===== config.mk =====
export PLATFORM = ihp-sg13g2
export DESIGN_NAME = gray_step_counter
export DESIGN_NICKNAME = d
export VERILOG_FILES = /design/src/rtl/gray_counter_pkg.sv /design/src/rtl/gray_step_counter_btn_debounce.sv /design/src/rtl/gray_step_counter.sv
export SDC_FILE = /design/constraint.sdc
export NUM_CORES = 1
export LEC_CHECK = 0
export ABC_AREA = 1
export BUFFER_PORTS_ARGS = -buffer_cell sg13g2_buf_4
export CAP_MARGIN = 20
export CORE_ASPECT_RATIO = 1.75
export CORE_MARGIN = 20
export CORE_UTILIZATION = 31
export DETAILED_ROUTE_END_ITERATION = 8
export GPL_TIMING_DRIVEN = 1
export HOLD_SLACK_MARGIN = 0.15
export MAX_ROUTING_LAYER = Metal4
export PLACE_DENSITY = 0.61
export SYNTH_ARGS = -nofsm -noshare
export SYNTH_HDL_FRONTEND = slang
export SYNTH_HIERARCHICAL = 1
export SYNTH_SLANG_ARGS = --single-unit

===== constraint.sdc =====
create_clock -name CLK -period 1.5 [get_ports CLK]
set_clock_uncertainty 0.2 [all_clocks]
set_input_delay 0.075 -clock CLK [delete_from_list [all_inputs] [get_ports CLK]]
set_output_delay 0.075 -clock CLK [all_outputs]
set_load 0.03 [all_outputs]

===== src/rtl/gray_counter_pkg.sv =====
// gray_counter_pkg: shared state type, Gray helper and default prescale for gray_step_counter
package gray_counter_pkg;
  typedef enum logic {PAUSE, RUN} state_t;
  localparam int DEFAULT_DIV_COUNT = 50_000_000;
  localparam int GRAY_MAX_W = 32;
  function automatic logic [GRAY_MAX_W-1:0] bin2gray(input logic [GRAY_MAX_W-1:0] b);
    return b ^ (b >> 1);
  endfunction
endpackage


===== src/rtl/gray_step_counter_btn_debounce.sv =====
// btn_debounce: 2-FF synchroniser, stability filter when GRAY_CNT_DEBOUNCE_EN is defined, rising-edge pulse
module btn_debounce #(
  parameter int DEBOUNCE_CYCLES = 1_000_000
) (
  input  logic clk,
  input  logic rst,
  input  logic btn_i,
  output logic rise_o
);
  logic s1_q, s2_q, edge_q, lvl;
`ifdef GRAY_CNT_DEBOUNCE_EN
  localparam int CW = $clog2(DEBOUNCE_CYCLES + 1);
  logic [CW-1:0] cnt_q, cnt_d;
  logic flt_q, flt_d;
  // any sample that matches the filtered level restarts the stability count
  always_comb begin
    cnt_d = '0;
    flt_d = flt_q;
    if (s2_q != flt_q) begin
      if (cnt_q == CW'(DEBOUNCE_CYCLES - 1)) flt_d = s2_q;
      else cnt_d = cnt_q + 1'b1;
    end
  end
  always_ff @(posedge clk) begin
    if (rst) begin
      cnt_q <= '0;
      flt_q <= 1'b0;
    end else begin
      cnt_q <= cnt_d;
      flt_q <= flt_d;
    end
  end
  assign lvl = flt_q;
`else
  assign lvl = s2_q | (DEBOUNCE_CYCLES < 0);
`endif
  always_ff @(posedge clk) begin
    if (rst) {s1_q, s2_q, edge_q} <= '0;
    else {s1_q, s2_q, edge_q} <= {btn_i, s1_q, lvl};
  end
  assign rise_o = lvl & ~edge_q;
endmodule


===== src/rtl/gray_step_counter.sv =====
// gray_step_counter: run/pause Gray counter with prescaler and up/down; GRAY_CNT_DEBOUNCE_EN adds a button filter
module gray_step_counter
  import gray_counter_pkg::*;
#(
  parameter int WIDTH           = 3,
  parameter int DIV_COUNT       = DEFAULT_DIV_COUNT,
  parameter int DEBOUNCE_CYCLES = 1_000_000
) (
  input  logic             CLK,
  input  logic             RST,
  input  logic             START_STOP,
  input  logic             DIR_UP,
  input  logic             CLEAR,
  output logic [WIDTH-1:0] GRAY_OUT,
  output logic [WIDTH-1:0] BIN_OUT,
  output logic             STEP,
  output logic             RUNNING
);
  localparam int PW = $clog2(DIV_COUNT);
  state_t state_q, state_d;
  logic [PW-1:0] presc_q, presc_d;
  logic [WIDTH-1:0] bin_q, bin_d, gray_q, gray_d;
  logic step_q, step_d, toggle, tc;
  btn_debounce #(.DEBOUNCE_CYCLES(DEBOUNCE_CYCLES)) u_btn (
    .clk(CLK), .rst(RST), .btn_i(START_STOP), .rise_o(toggle)
  );
  // a toggle coinciding with terminal count only happens in RUN, so it drops that step
  always_comb begin
    state_d = toggle ? (state_q == RUN ? PAUSE : RUN) : state_q;
    tc = state_q == RUN && presc_q == PW'(DIV_COUNT - 1);
    step_d = tc && !toggle && !CLEAR;
    presc_d = (CLEAR || tc || (state_q == PAUSE && toggle)) ? '0
            : state_q == RUN ? presc_q + 1'b1 : presc_q;
    bin_d = CLEAR ? '0 : step_d ? (DIR_UP ? bin_q + 1'b1 : bin_q - 1'b1) : bin_q;
    gray_d = WIDTH'(bin2gray(GRAY_MAX_W'(bin_d)));
  end
  always_ff @(posedge CLK) begin
    if (RST) begin
      state_q <= PAUSE;
      presc_q <= '0;
      bin_q <= '0;
      gray_q <= '0;
      step_q <= 1'b0;
    end else begin
      state_q <= state_d;
      presc_q <= presc_d;
      bin_q <= bin_d;
      gray_q <= gray_d;
      step_q <= step_d;
    end
  end
  assign GRAY_OUT = gray_q;
  assign BIN_OUT = bin_q;
  assign STEP = step_q;
  assign RUNNING = state_q == RUN;
endmodule


==> impl_metrics.py, run 1 <==
metrics = {
    "outcome": {
        "outcome": "completed",
    },
    "critical_path": {
        "worstReg2RegEnd": "BIN_OUT[0]$_SDFF_PP0_",
        "crit_type": "flip-flop to flip-flop",
        "cp.required_ns": 1.42,
        "worstSetupStartpointType": "flip-flop",
        "cp-end-kind": "flip-flop",
        "path_max_fanout": 5,
        "crit_arrival_ns": 1.42,
        "rrSetupSlack_ns": 0.003,
        "ff2ff_path_depth": 10,
        "r2r_start": "presc_q[2]$_SDFFE_PP0P_",
    },
    "worst_hold_path": {
        "hold_path_class": "flip-flop to flip-flop",
        "worstHoldPathCells": 2,
        "min_to": "presc_q[5]$_SDFFE_PP0P_",
        "hold_start": "presc_q[5]$_SDFFE_PP0P_",
    },
    "global_routing": {
        "grt_use_total": 0.0596,
        "grt_overflow_total": 0,
        "grt_max_degree": 9,
        "antenna_found_initial": 0,
        "grt_pass1_vias": 1549,
        "grt_pass1_wl_um": 9320,
    },
    "floorplanning": {
        "io-pin-count": 13,
        "dieArea_sq_um": 20300,
        "core_area_sq_um": 9810,
        "start_util": 0.324,
        "die_x_um": 117,
        "die_height_um": 174,
        "tap_cells": 0,
        "rows": 34,
    },
    "route": {
        "drt_first_pass_iters": 4,
        "via_count": 1559,
        "wl_um": 5870,
        "drt_iter0_drc": 72,
        "wl_per_cell_um": 18.1,
        "avgViaCountPerCell": 4.81,
        "drc": 0,
        "ant_nets": 0,
    },
    "power": {
        "p_per_area_nw_per_um2": 403,
        "irDropWorstVdd_mv": 4.95,
        "total_power_w": 0.00183,
        "p_leak_nw": 347,
    },
    "sta": {
        "drv_fanout": 0,
        "hold_viol": 0,
        "tightest_slew_ns": 0.218,
        "min_period_ns": 1.50,
        "rsz0062_at_grt": "yes",
        "final.period_utilization": 0.998,
        "finalSetupViolCount": 0,
        "drv_slew": 0,
        "max_slew_margin": 0.913,
        "clock.fmax_ghz": 0.668,
    },
    "final_layout": {
        "num-nets-final": 327,
        "fin_util": 0.464,
        "n_antenna_cell": 0,
        "synthToLayoutAreaGrowth_pct": 43.1,
        "post-route-cell-area_sq_um": 4550,
        "fillCellCount": 604,
        "drive_gt1_frac": 0.253,
    },
    "clock_tree": {
        "numCtsBuffers": 9,
        "clkSlewWorstSetupHoldPaths_ns": 0.04,
        "clk_root_buffer_cell": "buf_4",
        "clkSinkCount": 36,
        "cts_tree": "done",
        "clkLatencyLatePin_ns": 0.23,
        "htree_levels": 3,
        "clockBufferDepth": 2,
    },
    "logic_synthesis": {
        "yosysUniqueCellTypes": 26,
        "ys_seq_elements": 36,
        "ys_seq_area_frac": 0.555,
        "synth_cells": 206,
        "yosysWarnings": 4,
        "synthesis.area_sq_um": 3180,
        "avgSynthCellArea_sq_um": 15.4,
    },
    "placement": {
        "place_area_sq_um": 3830,
        "io_buffer_count": 12,
        "routabilityCongestion": 0.587,
        "hpwl_um": 4080,
    },
    "run": {
        "maxCapViolations": 0,
    },
}
-- per-stage QoR --
stage / instances / setup slack [ns] / TNS (ns) / hold WS, ns
2_1_floorplan: 240 / 0.0229 / 0 / -0.0716
3_3_place_gp: 276 / -0.0785 / -0.378 / 0.0146
3_5_place_dp: 276 / -0.143 / -0.541 / 0.0206
4_1_cts: 312 / -0.0169 / -0.0169 / 0.150
5_1_grt: 324 / -0.117 / -1.02 / 0.155
6_report: 324 / 0.00290 / 0 / 0.142
-- cells in the final DEF (no fill, tap or decap), types with 4 or more instances in the layout --
cell,netlist,layout
buf_1,2,37
tiehi,2,36
inv_1,27,27
nor2_1,29,26
dfrbpq_1,36,25
buf_4,0,21
nand2_1,31,20
dlygate4sd3_1,0,18
nor3_1,19,15
nand2_2,1,12
dfrbpq_2,0,11
nor2_2,7,10
a21oi_1,12,10
nand3_1,8,8
nor3_2,3,7
inv_2,3,6
buf_2,0,4
-- cells by family (layout without fill, tap and decap cells) --
group           count (synthesis)  count (layout)  share of synthesized area
flops                          36              36                      0.555
compound gates                 17              17                     0.0520
simple gates                  113             113                      0.306
buf+inv                        34             118                     0.0645
other cells                     2              36                    0.00457
xor+xnor                        4               4                     0.0183
-- metal layers --
metal | global-route usage | vias to the layer above | routed length (um)
Metal1 | - | 891 | -
Metal3 | 0.0500 | 21 | 1780
Metal4 | 0 | 0 | 76
Metal5 | - | - | 0
Metal2 | 0.132 | 647 | 4010
-- critical path: stages (launching register included) --
cell      delay (ns)
dfrbpq_2        0.20
inv_4           0.03
nor3_2          0.09
nand3_1         0.17
nand2b_1        0.15
nor2_2          0.12
buf_1           0.10
xor2_1          0.12
nand2_1         0.08
buf_1           0.08
inv_1           0.03
-- what timing repair did --
item	CTS	global route
pin swaps	6	17
setup buffers	5	12
setup endpoints to repair	14	19
hold buffers	18	0
cloned	0	0
resized for setup	9	33
hold endpoints to repair	22	0
-- area by class of cell --
type	count	area, sq um	share of cell area
clock inverter	4	21.8	0.00479
tie	36	261	0.0575
clock buffer	9	131	0.0287
inverter	32	201	0.0443
timing repair buffer	73	842	0.185
sequential	36	1780	0.392
multi-input combinational	134	1310	0.287
-- power breakdown --
group	internal [W]	switching, W
combinational	0.0000345	0.0000398
clock	0.000227	0.000224
sequential	0.00130	0.00000162
-- Yosys cell counts, drive strengths merged --
master	n	area, sq um
tiehi	2	14.5
nand3	8	72.6
dfrbpq	36	1760
nand2b	3	32.7
nand4	1	10.9
o21ai	3	27.2
or2	1	9.07
nor2	36	287
inv	32	191
nor3	22	221
a221oi	2	29.0
a21oi	12	109
xnor2	3	43.5
nand2	32	236
buf	2	14.5
xor2	1	14.5
nor4	4	43.5
nor2b	4	39.9
and2	2	18.1
-- flip-flops by register name, summed over array words and instances, names as in the netlist --
register / flops
GRAY_OUT: 2
presc_q: 26
u_btn/edge_q: 1
BIN_OUT: 3
RUNNING: 1
STEP: 1
u_btn/lvl: 1
u_btn/s1_q: 1
-- worst max path at each step --
stage / start / end / slack [ns] / cells past startpoint
6_report: presc_q[2]$_SDFFE_PP0P_ / BIN_OUT[0]$_SDFF_PP0_ / 0.003 / 10
5_1_grt: presc_q[21]$_SDFFE_PP0P_ / BIN_OUT[0]$_SDFF_PP0_ / -0.12 / 11
4_1_cts: presc_q[3]$_SDFFE_PP0P_ / presc_q[25]$_SDFFE_PP0P_ / -0.02 / 9
3_5_place_dp: presc_q[2]$_SDFFE_PP0P_ / presc_q[25]$_SDFFE_PP0P_ / -0.14 / 9
3_3_place_gp: presc_q[12]$_SDFFE_PP0P_ / presc_q[25]$_SDFFE_PP0P_ / -0.08 / 9
2_1_floorplan: RUNNING$_SDFFE_PP0P_ / GRAY_OUT[1]$_SDFF_PP0_ / 0.02 / 12
Power figures use the tool's default switching activity.
==> run 2: changes to the inputs <==
--- a/config.mk
+++ b/config.mk
@@ -12,7 +12,7 @@
 export CORE_MARGIN = 20
 export CORE_UTILIZATION = 31
 export DETAILED_ROUTE_END_ITERATION = 8
-export GPL_TIMING_DRIVEN = 1
+export GPL_TIMING_DRIVEN = 0
 export HOLD_SLACK_MARGIN = 0.15
 export MAX_ROUTING_LAYER = Metal4
 export PLACE_DENSITY = 0.61
==> impl_metrics.py, run 2 (synthesis results as in run 1) <==
metrics = {
    "floorplanning": {
        "tap_cells": 0,
        "die_height_um": 174,
        "die_x_um": 117,
        "rows": 34,
        "start_util": 0.324,
        "core_area_sq_um": 9810,
        "dieArea_sq_um": 20300,
        "io-pin-count": 13,
    },
    "critical_path": {
        "crit_type": "flip-flop to flip-flop",
        "crit_arrival_ns": 1.41,
        "crit_buf_inv": 3,
        "cp.required_ns": 1.40,
        "path_max_fanout": 4,
        "worstSetupStartpointType": "flip-flop",
        "cp-end-kind": "flip-flop",
        "path_cells": "nand2_2 > buf_2 > nor2_2 > nand3_1 > buf_1 > nor3_2 > nand2_1 > nor2_2 > nand3_1 > buf_1 > a21oi_1",
        "cpPeakStageDelay_ns": 0.19,
        "crit_slowest_cell": "dfrbpq_2",
        "cpLargestDelayFamily": "simple AND/OR/NAND/NOR gates",
    },
    "outcome": {
        "violations": "setup timing",
        "outcome": "complete, but fails checks",
    },
    "global_routing": {
        "grt_overflow_total": 0,
        "grt_pass1_vias": 1564,
        "grt_use_total": 0.0579,
        "grt_max_degree": 9,
        "grt_pass1_wl_um": 9300,
        "antenna_found_initial": 0,
    },
    "clock_tree": {
        "clkSinkCount": 36,
        "clk_root_buffer_cell": "buf_4",
        "clkLatencyLatePin_ns": 0.22,
        "cts_tree": "done",
        "clkSlewWorstSetupHoldPaths_ns": 0.04,
        "htree_levels": 3,
        "clockBufferDepth": 2,
        "numCtsBuffers": 9,
    },
    "final_layout": {
        "num-nets-final": 328,
        "layout.cells.most_common_list": "tiehi, dfrbpq_1, buf_1, dlygate4sd3_1",
        "final_common_cell": "tiehi",
        "synthToLayoutAreaGrowth_pct": 46.1,
        "drive_gt1_frac": 0.243,
        "largest_reg_flops": 26,
        "regArea_sq_um": 1770,
        "fin_util": 0.473,
        "multi_input_area_sq_um": 1320,
        "fillCellCount": 604,
        "n_antenna_cell": 0,
        "largest-register": "presc_q",
    },
    "route": {
        "drt_iter0_drc": 79,
        "wl_um": 5660,
        "avgViaCountPerCell": 4.82,
        "ant_nets": 0,
        "drc": 0,
        "wl_per_cell_um": 17.4,
        "drt_first_pass_iters": 4,
        "via_count": 1568,
    },
    "sta": {
        "clock.fmax_ghz": 0.660,
        "rsz0062_at_grt": "yes",
        "tightest_slew_ns": 0.274,
        "drv_slew": 0,
        "fin_ws_ns": -0.0149,
        "final.period_utilization": 1.01,
        "fin_tns_setup_ns": -0.0149,
        "drv_fanout": 0,
        "hold_viol": 0,
        "min_period_ns": 1.51,
        "max_slew_margin": 0.891,
        "finalSetupViolCount": 1,
        "whs_ns": 0.145,
    },
    "power": {
        "irDropWorstVdd_mv": 3.86,
        "p_per_area_nw_per_um2": 393,
        "p_leak_nw": 344,
    },
    "placement": {
        "routabilityCongestion": 0.590,
        "hpwl_um": 3580,
        "io_buffer_count": 12,
    },
    "run": {
        "maxCapViolations": 0,
    },
    "worst_hold_path": {
        "hold_path_class": "flip-flop to flip-flop",
    },
}
[run 2: changes by cell type in the layout (fill, tap and decap cells not counted), sizes merged]
cell / previous run / this run
dlygate4sd3: 18 / 28
buf: 64 / 55
[run 2: metal layers]
layer   track usage  vias up  wire length (um)
Metal1            -      886                 -
Metal2        0.130      650              3770
Metal3       0.0472       32              1740
Metal4            0        0               149
Metal5            -        -                 0
[run 2: layout make-up]
class | instances | area share
Sequential cell | 36 | 0.382
Multi-Input combinational cell | 134 | 0.284
Timing Repair Buffer | 72 | 0.197
Tie cell | 36 | 0.0563
Inverter | 32 | 0.0438
Clock buffer | 9 | 0.0281
Clock inverter | 4 | 0.00469
Buffer | 2 | 0.00352
[run 2: through the flow]
step                      worst slack (ns)  instance area, sq um  power (W)  std cells
final                              -0.0149                  4640    0.00182        325
after global routing                -0.103                  4640    0.00188        325
after CTS                          -0.0165                  4480    0.00183        314
after detailed placement            -0.402                  3610    0.00137        254
after global placement              -0.231                  3600    0.00137        252
after floorplan                     0.0229                  3420    0.00135        240
[run 2: repair_timing]
item,4_1_cts,5_1_grt
hold buffers,28,1
hold endpoints to repair,30,8
cloned,0,0
setup buffers,19,11
pin swaps,15,15
gates resized for setup,28,16
setup endpoints to repair,31,27
[run 2: final timing paths]
kind	from	end	slack (ns)	cells past startpoint
worst min register to register	presc_q[16]$_SDFFE_PP0P_	presc_q[17]$_SDFFE_PP0P_	0.15	2
worst max-delay path	presc_q[0]$_SDFFE_PP0P_	presc_q[25]$_SDFFE_PP0P_	-0.01	11
worst max register to register	presc_q[0]$_SDFFE_PP0P_	presc_q[25]$_SDFFE_PP0P_	-0.01	11
worst min-delay path	presc_q[16]$_SDFFE_PP0P_	presc_q[17]$_SDFFE_PP0P_	0.15	2
[run 2: worst reg2reg max path, stage by stage, from the launching register on]
cell and delay (ns):
dfrbpq_2 0.19, nand2_2 0.08, buf_2 0.10, nor2_2 0.05, nand3_1 0.08, buf_1 0.09, nor3_2 0.10, nand2_1 0.09
nor2_2 0.10, nand3_1 0.12, buf_1 0.11, a21oi_1 0.08
[run 2: power breakdown]
part	internal [W]	switching, W	total (W)
registers	0.00130	0.00000258	0.00131
clock network	0.000227	0.000217	0.000445
logic	0.0000342	0.0000389	0.0000731
total	0.00156	0.000259	0.00182
==> run 3: changes to the inputs <==
--- a/config.mk
+++ b/config.mk
@@ -5,12 +5,12 @@
 export SDC_FILE = /design/constraint.sdc
 export NUM_CORES = 1
 export LEC_CHECK = 0
-export ABC_AREA = 1
 export BUFFER_PORTS_ARGS = -buffer_cell sg13g2_buf_4
 export CAP_MARGIN = 20
 export CORE_ASPECT_RATIO = 1.75
 export CORE_MARGIN = 20
 export CORE_UTILIZATION = 31
+export CTS_CLUSTER_DIAMETER = 120
 export DETAILED_ROUTE_END_ITERATION = 8
 export GPL_TIMING_DRIVEN = 0
 export HOLD_SLACK_MARGIN = 0.15
@@ -18,5 +18,4 @@
 export PLACE_DENSITY = 0.61
 export SYNTH_ARGS = -nofsm -noshare
 export SYNTH_HDL_FRONTEND = slang
-export SYNTH_HIERARCHICAL = 1
 export SYNTH_SLANG_ARGS = --single-unit
==> impl_metrics.py, run 3 <==
metrics = {
    "outcome": {
        "violations": "setup timing",
        "outcome": "complete, but fails checks",
    },
    "worst_hold_path": {
        "hold_path_class": "flip-flop to flip-flop",
        "min_to": "presc_q[14]$_SDFFE_PP0P_",
        "hold_start": "presc_q[14]$_SDFFE_PP0P_",
        "worstHoldPathCells": 2,
    },
    "clock_tree": {
        "clkLatencyLatePin_ns": 0.23,
        "numCtsBuffers": 9,
        "clkSlewWorstSetupHoldPaths_ns": 0.04,
        "clk_root_buffer_cell": "buf_4",
        "htree_levels": 3,
        "clkSinkCount": 36,
        "cts_tree": "done",
        "clockBufferDepth": 2,
    },
    "global_routing": {
        "grt_overflow_total": 0,
        "grt_pass1_wl_um": 9150,
        "antenna_found_initial": 0,
        "grt_use_total": 0.0552,
        "grt_pass1_vias": 1544,
        "grt_max_degree": 9,
    },
    "floorplanning": {
        "rows": 36,
        "dieArea_sq_um": 21500,
        "io-pin-count": 13,
        "tap_cells": 0,
        "start_util": 0.320,
        "core_area_sq_um": 10800,
        "die_height_um": 180,
        "die_x_um": 120,
    },
    "logic_synthesis": {
        "yosysTopAreaCell": "dfrbpq_1",
        "avgSynthCellArea_sq_um": 17.6,
        "synthesis.area_sq_um": 3450,
        "synth_cells": 196,
        "synth_area_leaders": "dfrbpq_1, nor2_1, xor2_1, xnor2_1, nand4_1",
        "synth_common_cells": "dfrbpq_1, nor2_1, xor2_1, nand2_1, nand4_1",
        "synth_top_area_frac": 0.512,
        "ys_seq_area_frac": 0.512,
        "ys_seq_elements": 36,
        "synthMostInstantiatedCell": "dfrbpq_1",
        "synth-main-ff-cell": "dfrbpq_1",
        "yosysUniqueCellTypes": 31,
        "yosysWarnings": 1,
    },
    "sta": {
        "finalSetupViolCount": 1,
        "max_slew_margin": 0.904,
        "drv_slew": 0,
        "min_period_ns": 1.54,
        "fin_ws_ns": -0.0384,
        "hold_viol": 0,
        "tightest_slew_ns": 0.240,
        "final.period_utilization": 1.03,
        "whs_ns": 0.139,
        "rsz0062_at_grt": "yes",
        "clock.fmax_ghz": 0.650,
        "drv_fanout": 0,
    },
    "placement": {
        "place_area_sq_um": 3900,
        "routabilityCongestion": 0.553,
        "io_buffer_count": 12,
        "hpwl_um": 4010,
    },
    "power": {
        "swShare": 0.145,
        "p_leak_nw": 407,
        "irDropWorstVdd_mv": 1.67,
        "intPower_w": 0.00160,
        "pwr-share-comb": 0.045,
        "p_per_area_nw_per_um2": 406,
        "seq_power_share": 0.698,
        "p_switching_w": 0.000271,
        "power_frac_clock": 0.257,
    },
    "route": {
        "avgViaCountPerCell": 5.22,
        "metal2Wirelength_um": 3660,
        "drc": 0,
        "metal3_length_um": 1870,
        "wl_per_cell_um": 19.4,
        "metal4WireLength_um": 220,
        "ant_nets": 0,
        "drt_first_pass_iters": 4,
        "via_count": 1551,
        "wl_um": 5750,
        "drt_iter0_drc": 45,
    },
    "critical_path": {
        "path_cells": "nor4_2 > nand3b_1 > buf_2 > or4_1 > buf_8 > and4_1 > or4_1",
        "startpoint": "presc_q[8]$_SDFFE_PP0P_",
        "cp_common_cell": "or4_1",
        "worstSetupStartpointType": "flip-flop",
        "worstReg2RegEnd": "GRAY_OUT[1]$_SDFF_PP0_",
        "crit_slowest_cell": "dfrbpq_2",
        "crit_arrival_ns": 1.45,
        "cp.required_ns": 1.41,
        "r2r_start": "presc_q[8]$_SDFFE_PP0P_",
        "cp-end-kind": "flip-flop",
        "ff2ff_path_depth": 7,
        "crit_type": "flip-flop to flip-flop",
        "path_max_fanout": 6,
        "cpPeakStageDelay_ns": 0.19,
        "rrSetupSlack_ns": -0.04,
    },
    "final_layout": {
        "fin_util": 0.427,
        "synthToLayoutAreaGrowth_pct": 33.6,
        "multi_input_area_sq_um": 1580,
        "layout.cells.most_common_list": "tiehi, nor2_1, buf_1",
        "regArea_sq_um": 1790,
        "post-route-cell-area_sq_um": 4610,
        "fillCellCount": 666,
        "final_common_cell": "tiehi",
        "largest-register": "presc_q",
        "num-nets-final": 297,
        "drive_gt1_frac": 0.202,
        "largest_reg_flops": 26,
        "n_antenna_cell": 0,
    },
    "run": {
        "maxCapViolations": 0,
    },
}
==> run 3: critical path: cells and delay by family, from the launching register on <==
kind	cells	cell delay, ns
DFF	1	0.19
and+or+nand+nor	5	0.80
buffers and inverters	2	0.23
==> run 3: worst max-delay path by stage <==
stage	to	slack, ns	cells after the start
2_1_floorplan	BIN_OUT[1]$_SDFF_PP0_	0.04	7
3_3_place_gp	presc_q[20]$_SDFFE_PP0P_	-0.1	5
3_5_place_dp	presc_q[17]$_SDFFE_PP0P_	-0.30	8
4_1_cts	GRAY_OUT[1]$_SDFF_PP0_	0.002	7
5_1_grt	GRAY_OUT[1]$_SDFF_PP0_	-0.09	7
6_report	GRAY_OUT[1]$_SDFF_PP0_	-0.04	7
==> run 3: metal layers <==
| layer | up-vias | part of all wire | global-route usage |
|---|---|---|---|
| Metal2 | 662 | 0.64 | 0.122 |
| Metal3 | 23 | 0.33 | 0.0438 |
| Metal1 | 866 | - | - |
| Metal5 | - | 0 | - |
| Metal4 | 0 | 0.038 | 0.00316 |
==> run 3: power groups by stage <==
| stage | logic [W] | registers (W) | clock network [W] |
|---|---|---|---|
| CTS | 0.0000711 | 0.00130 | 0.000495 |
| finish | 0.0000838 | 0.00130 | 0.000481 |
| global placement | 0.0000530 | 0.00132 | 0 |
| floorplan | 0.0000348 | 0.00132 | 0 |
| global route | 0.0000912 | 0.00130 | 0.000539 |
| detailed placement | 0.0000547 | 0.00132 | 0 |
==> run 3: kinds of logic (layout without fill, tap and decap cells) <==
kind of cell | Yosys count | count (layout) | synth area share
flip-flops | 36 | 36 | 0.512
other | 1 | 36 | 0.00211
AND/OR/NAND/NOR | 110 | 110 | 0.305
AO/OA/AOI/OAI | 9 | 9 | 0.0247
buffers and inverters | 12 | 78 | 0.0379
multiplexers | 1 | 1 | 0.00526
XOR/XNOR | 27 | 27 | 0.114
==> run 3: per-stage QoR <==
step           power (W)  cells  setup TNS (ns)  setup WS (ns)
2_1_floorplan    0.00136    231               0         0.0362
5_1_grt          0.00193    297          -0.239        -0.0852
3_5_place_dp     0.00138    246           -4.82         -0.295
4_1_cts          0.00187    290               0        0.00224
6_report         0.00187    297         -0.0384        -0.0384
3_3_place_gp     0.00137    243           -1.82        -0.0971
==> run 3: timing repair <==
item	4_1_cts	5_1_grt
hold endpoints to repair	14	2
endpoints found under the setup margin	27	27
pin swaps	9	8
hold buffers	8	1
resized for setup	19	12
setup buffers	20	6
==> run 3: area by class of cell <==
type	instances	share of cell area
Tie cell	36	0.0567
Multi-Input combinational cell	147	0.344
Sequential cell	36	0.388
Timing Repair Buffer	50	0.141
Buffer	9	0.0299
Clock inverter	4	0.00473
Clock buffer	12	0.0331
Inverter	3	0.00354
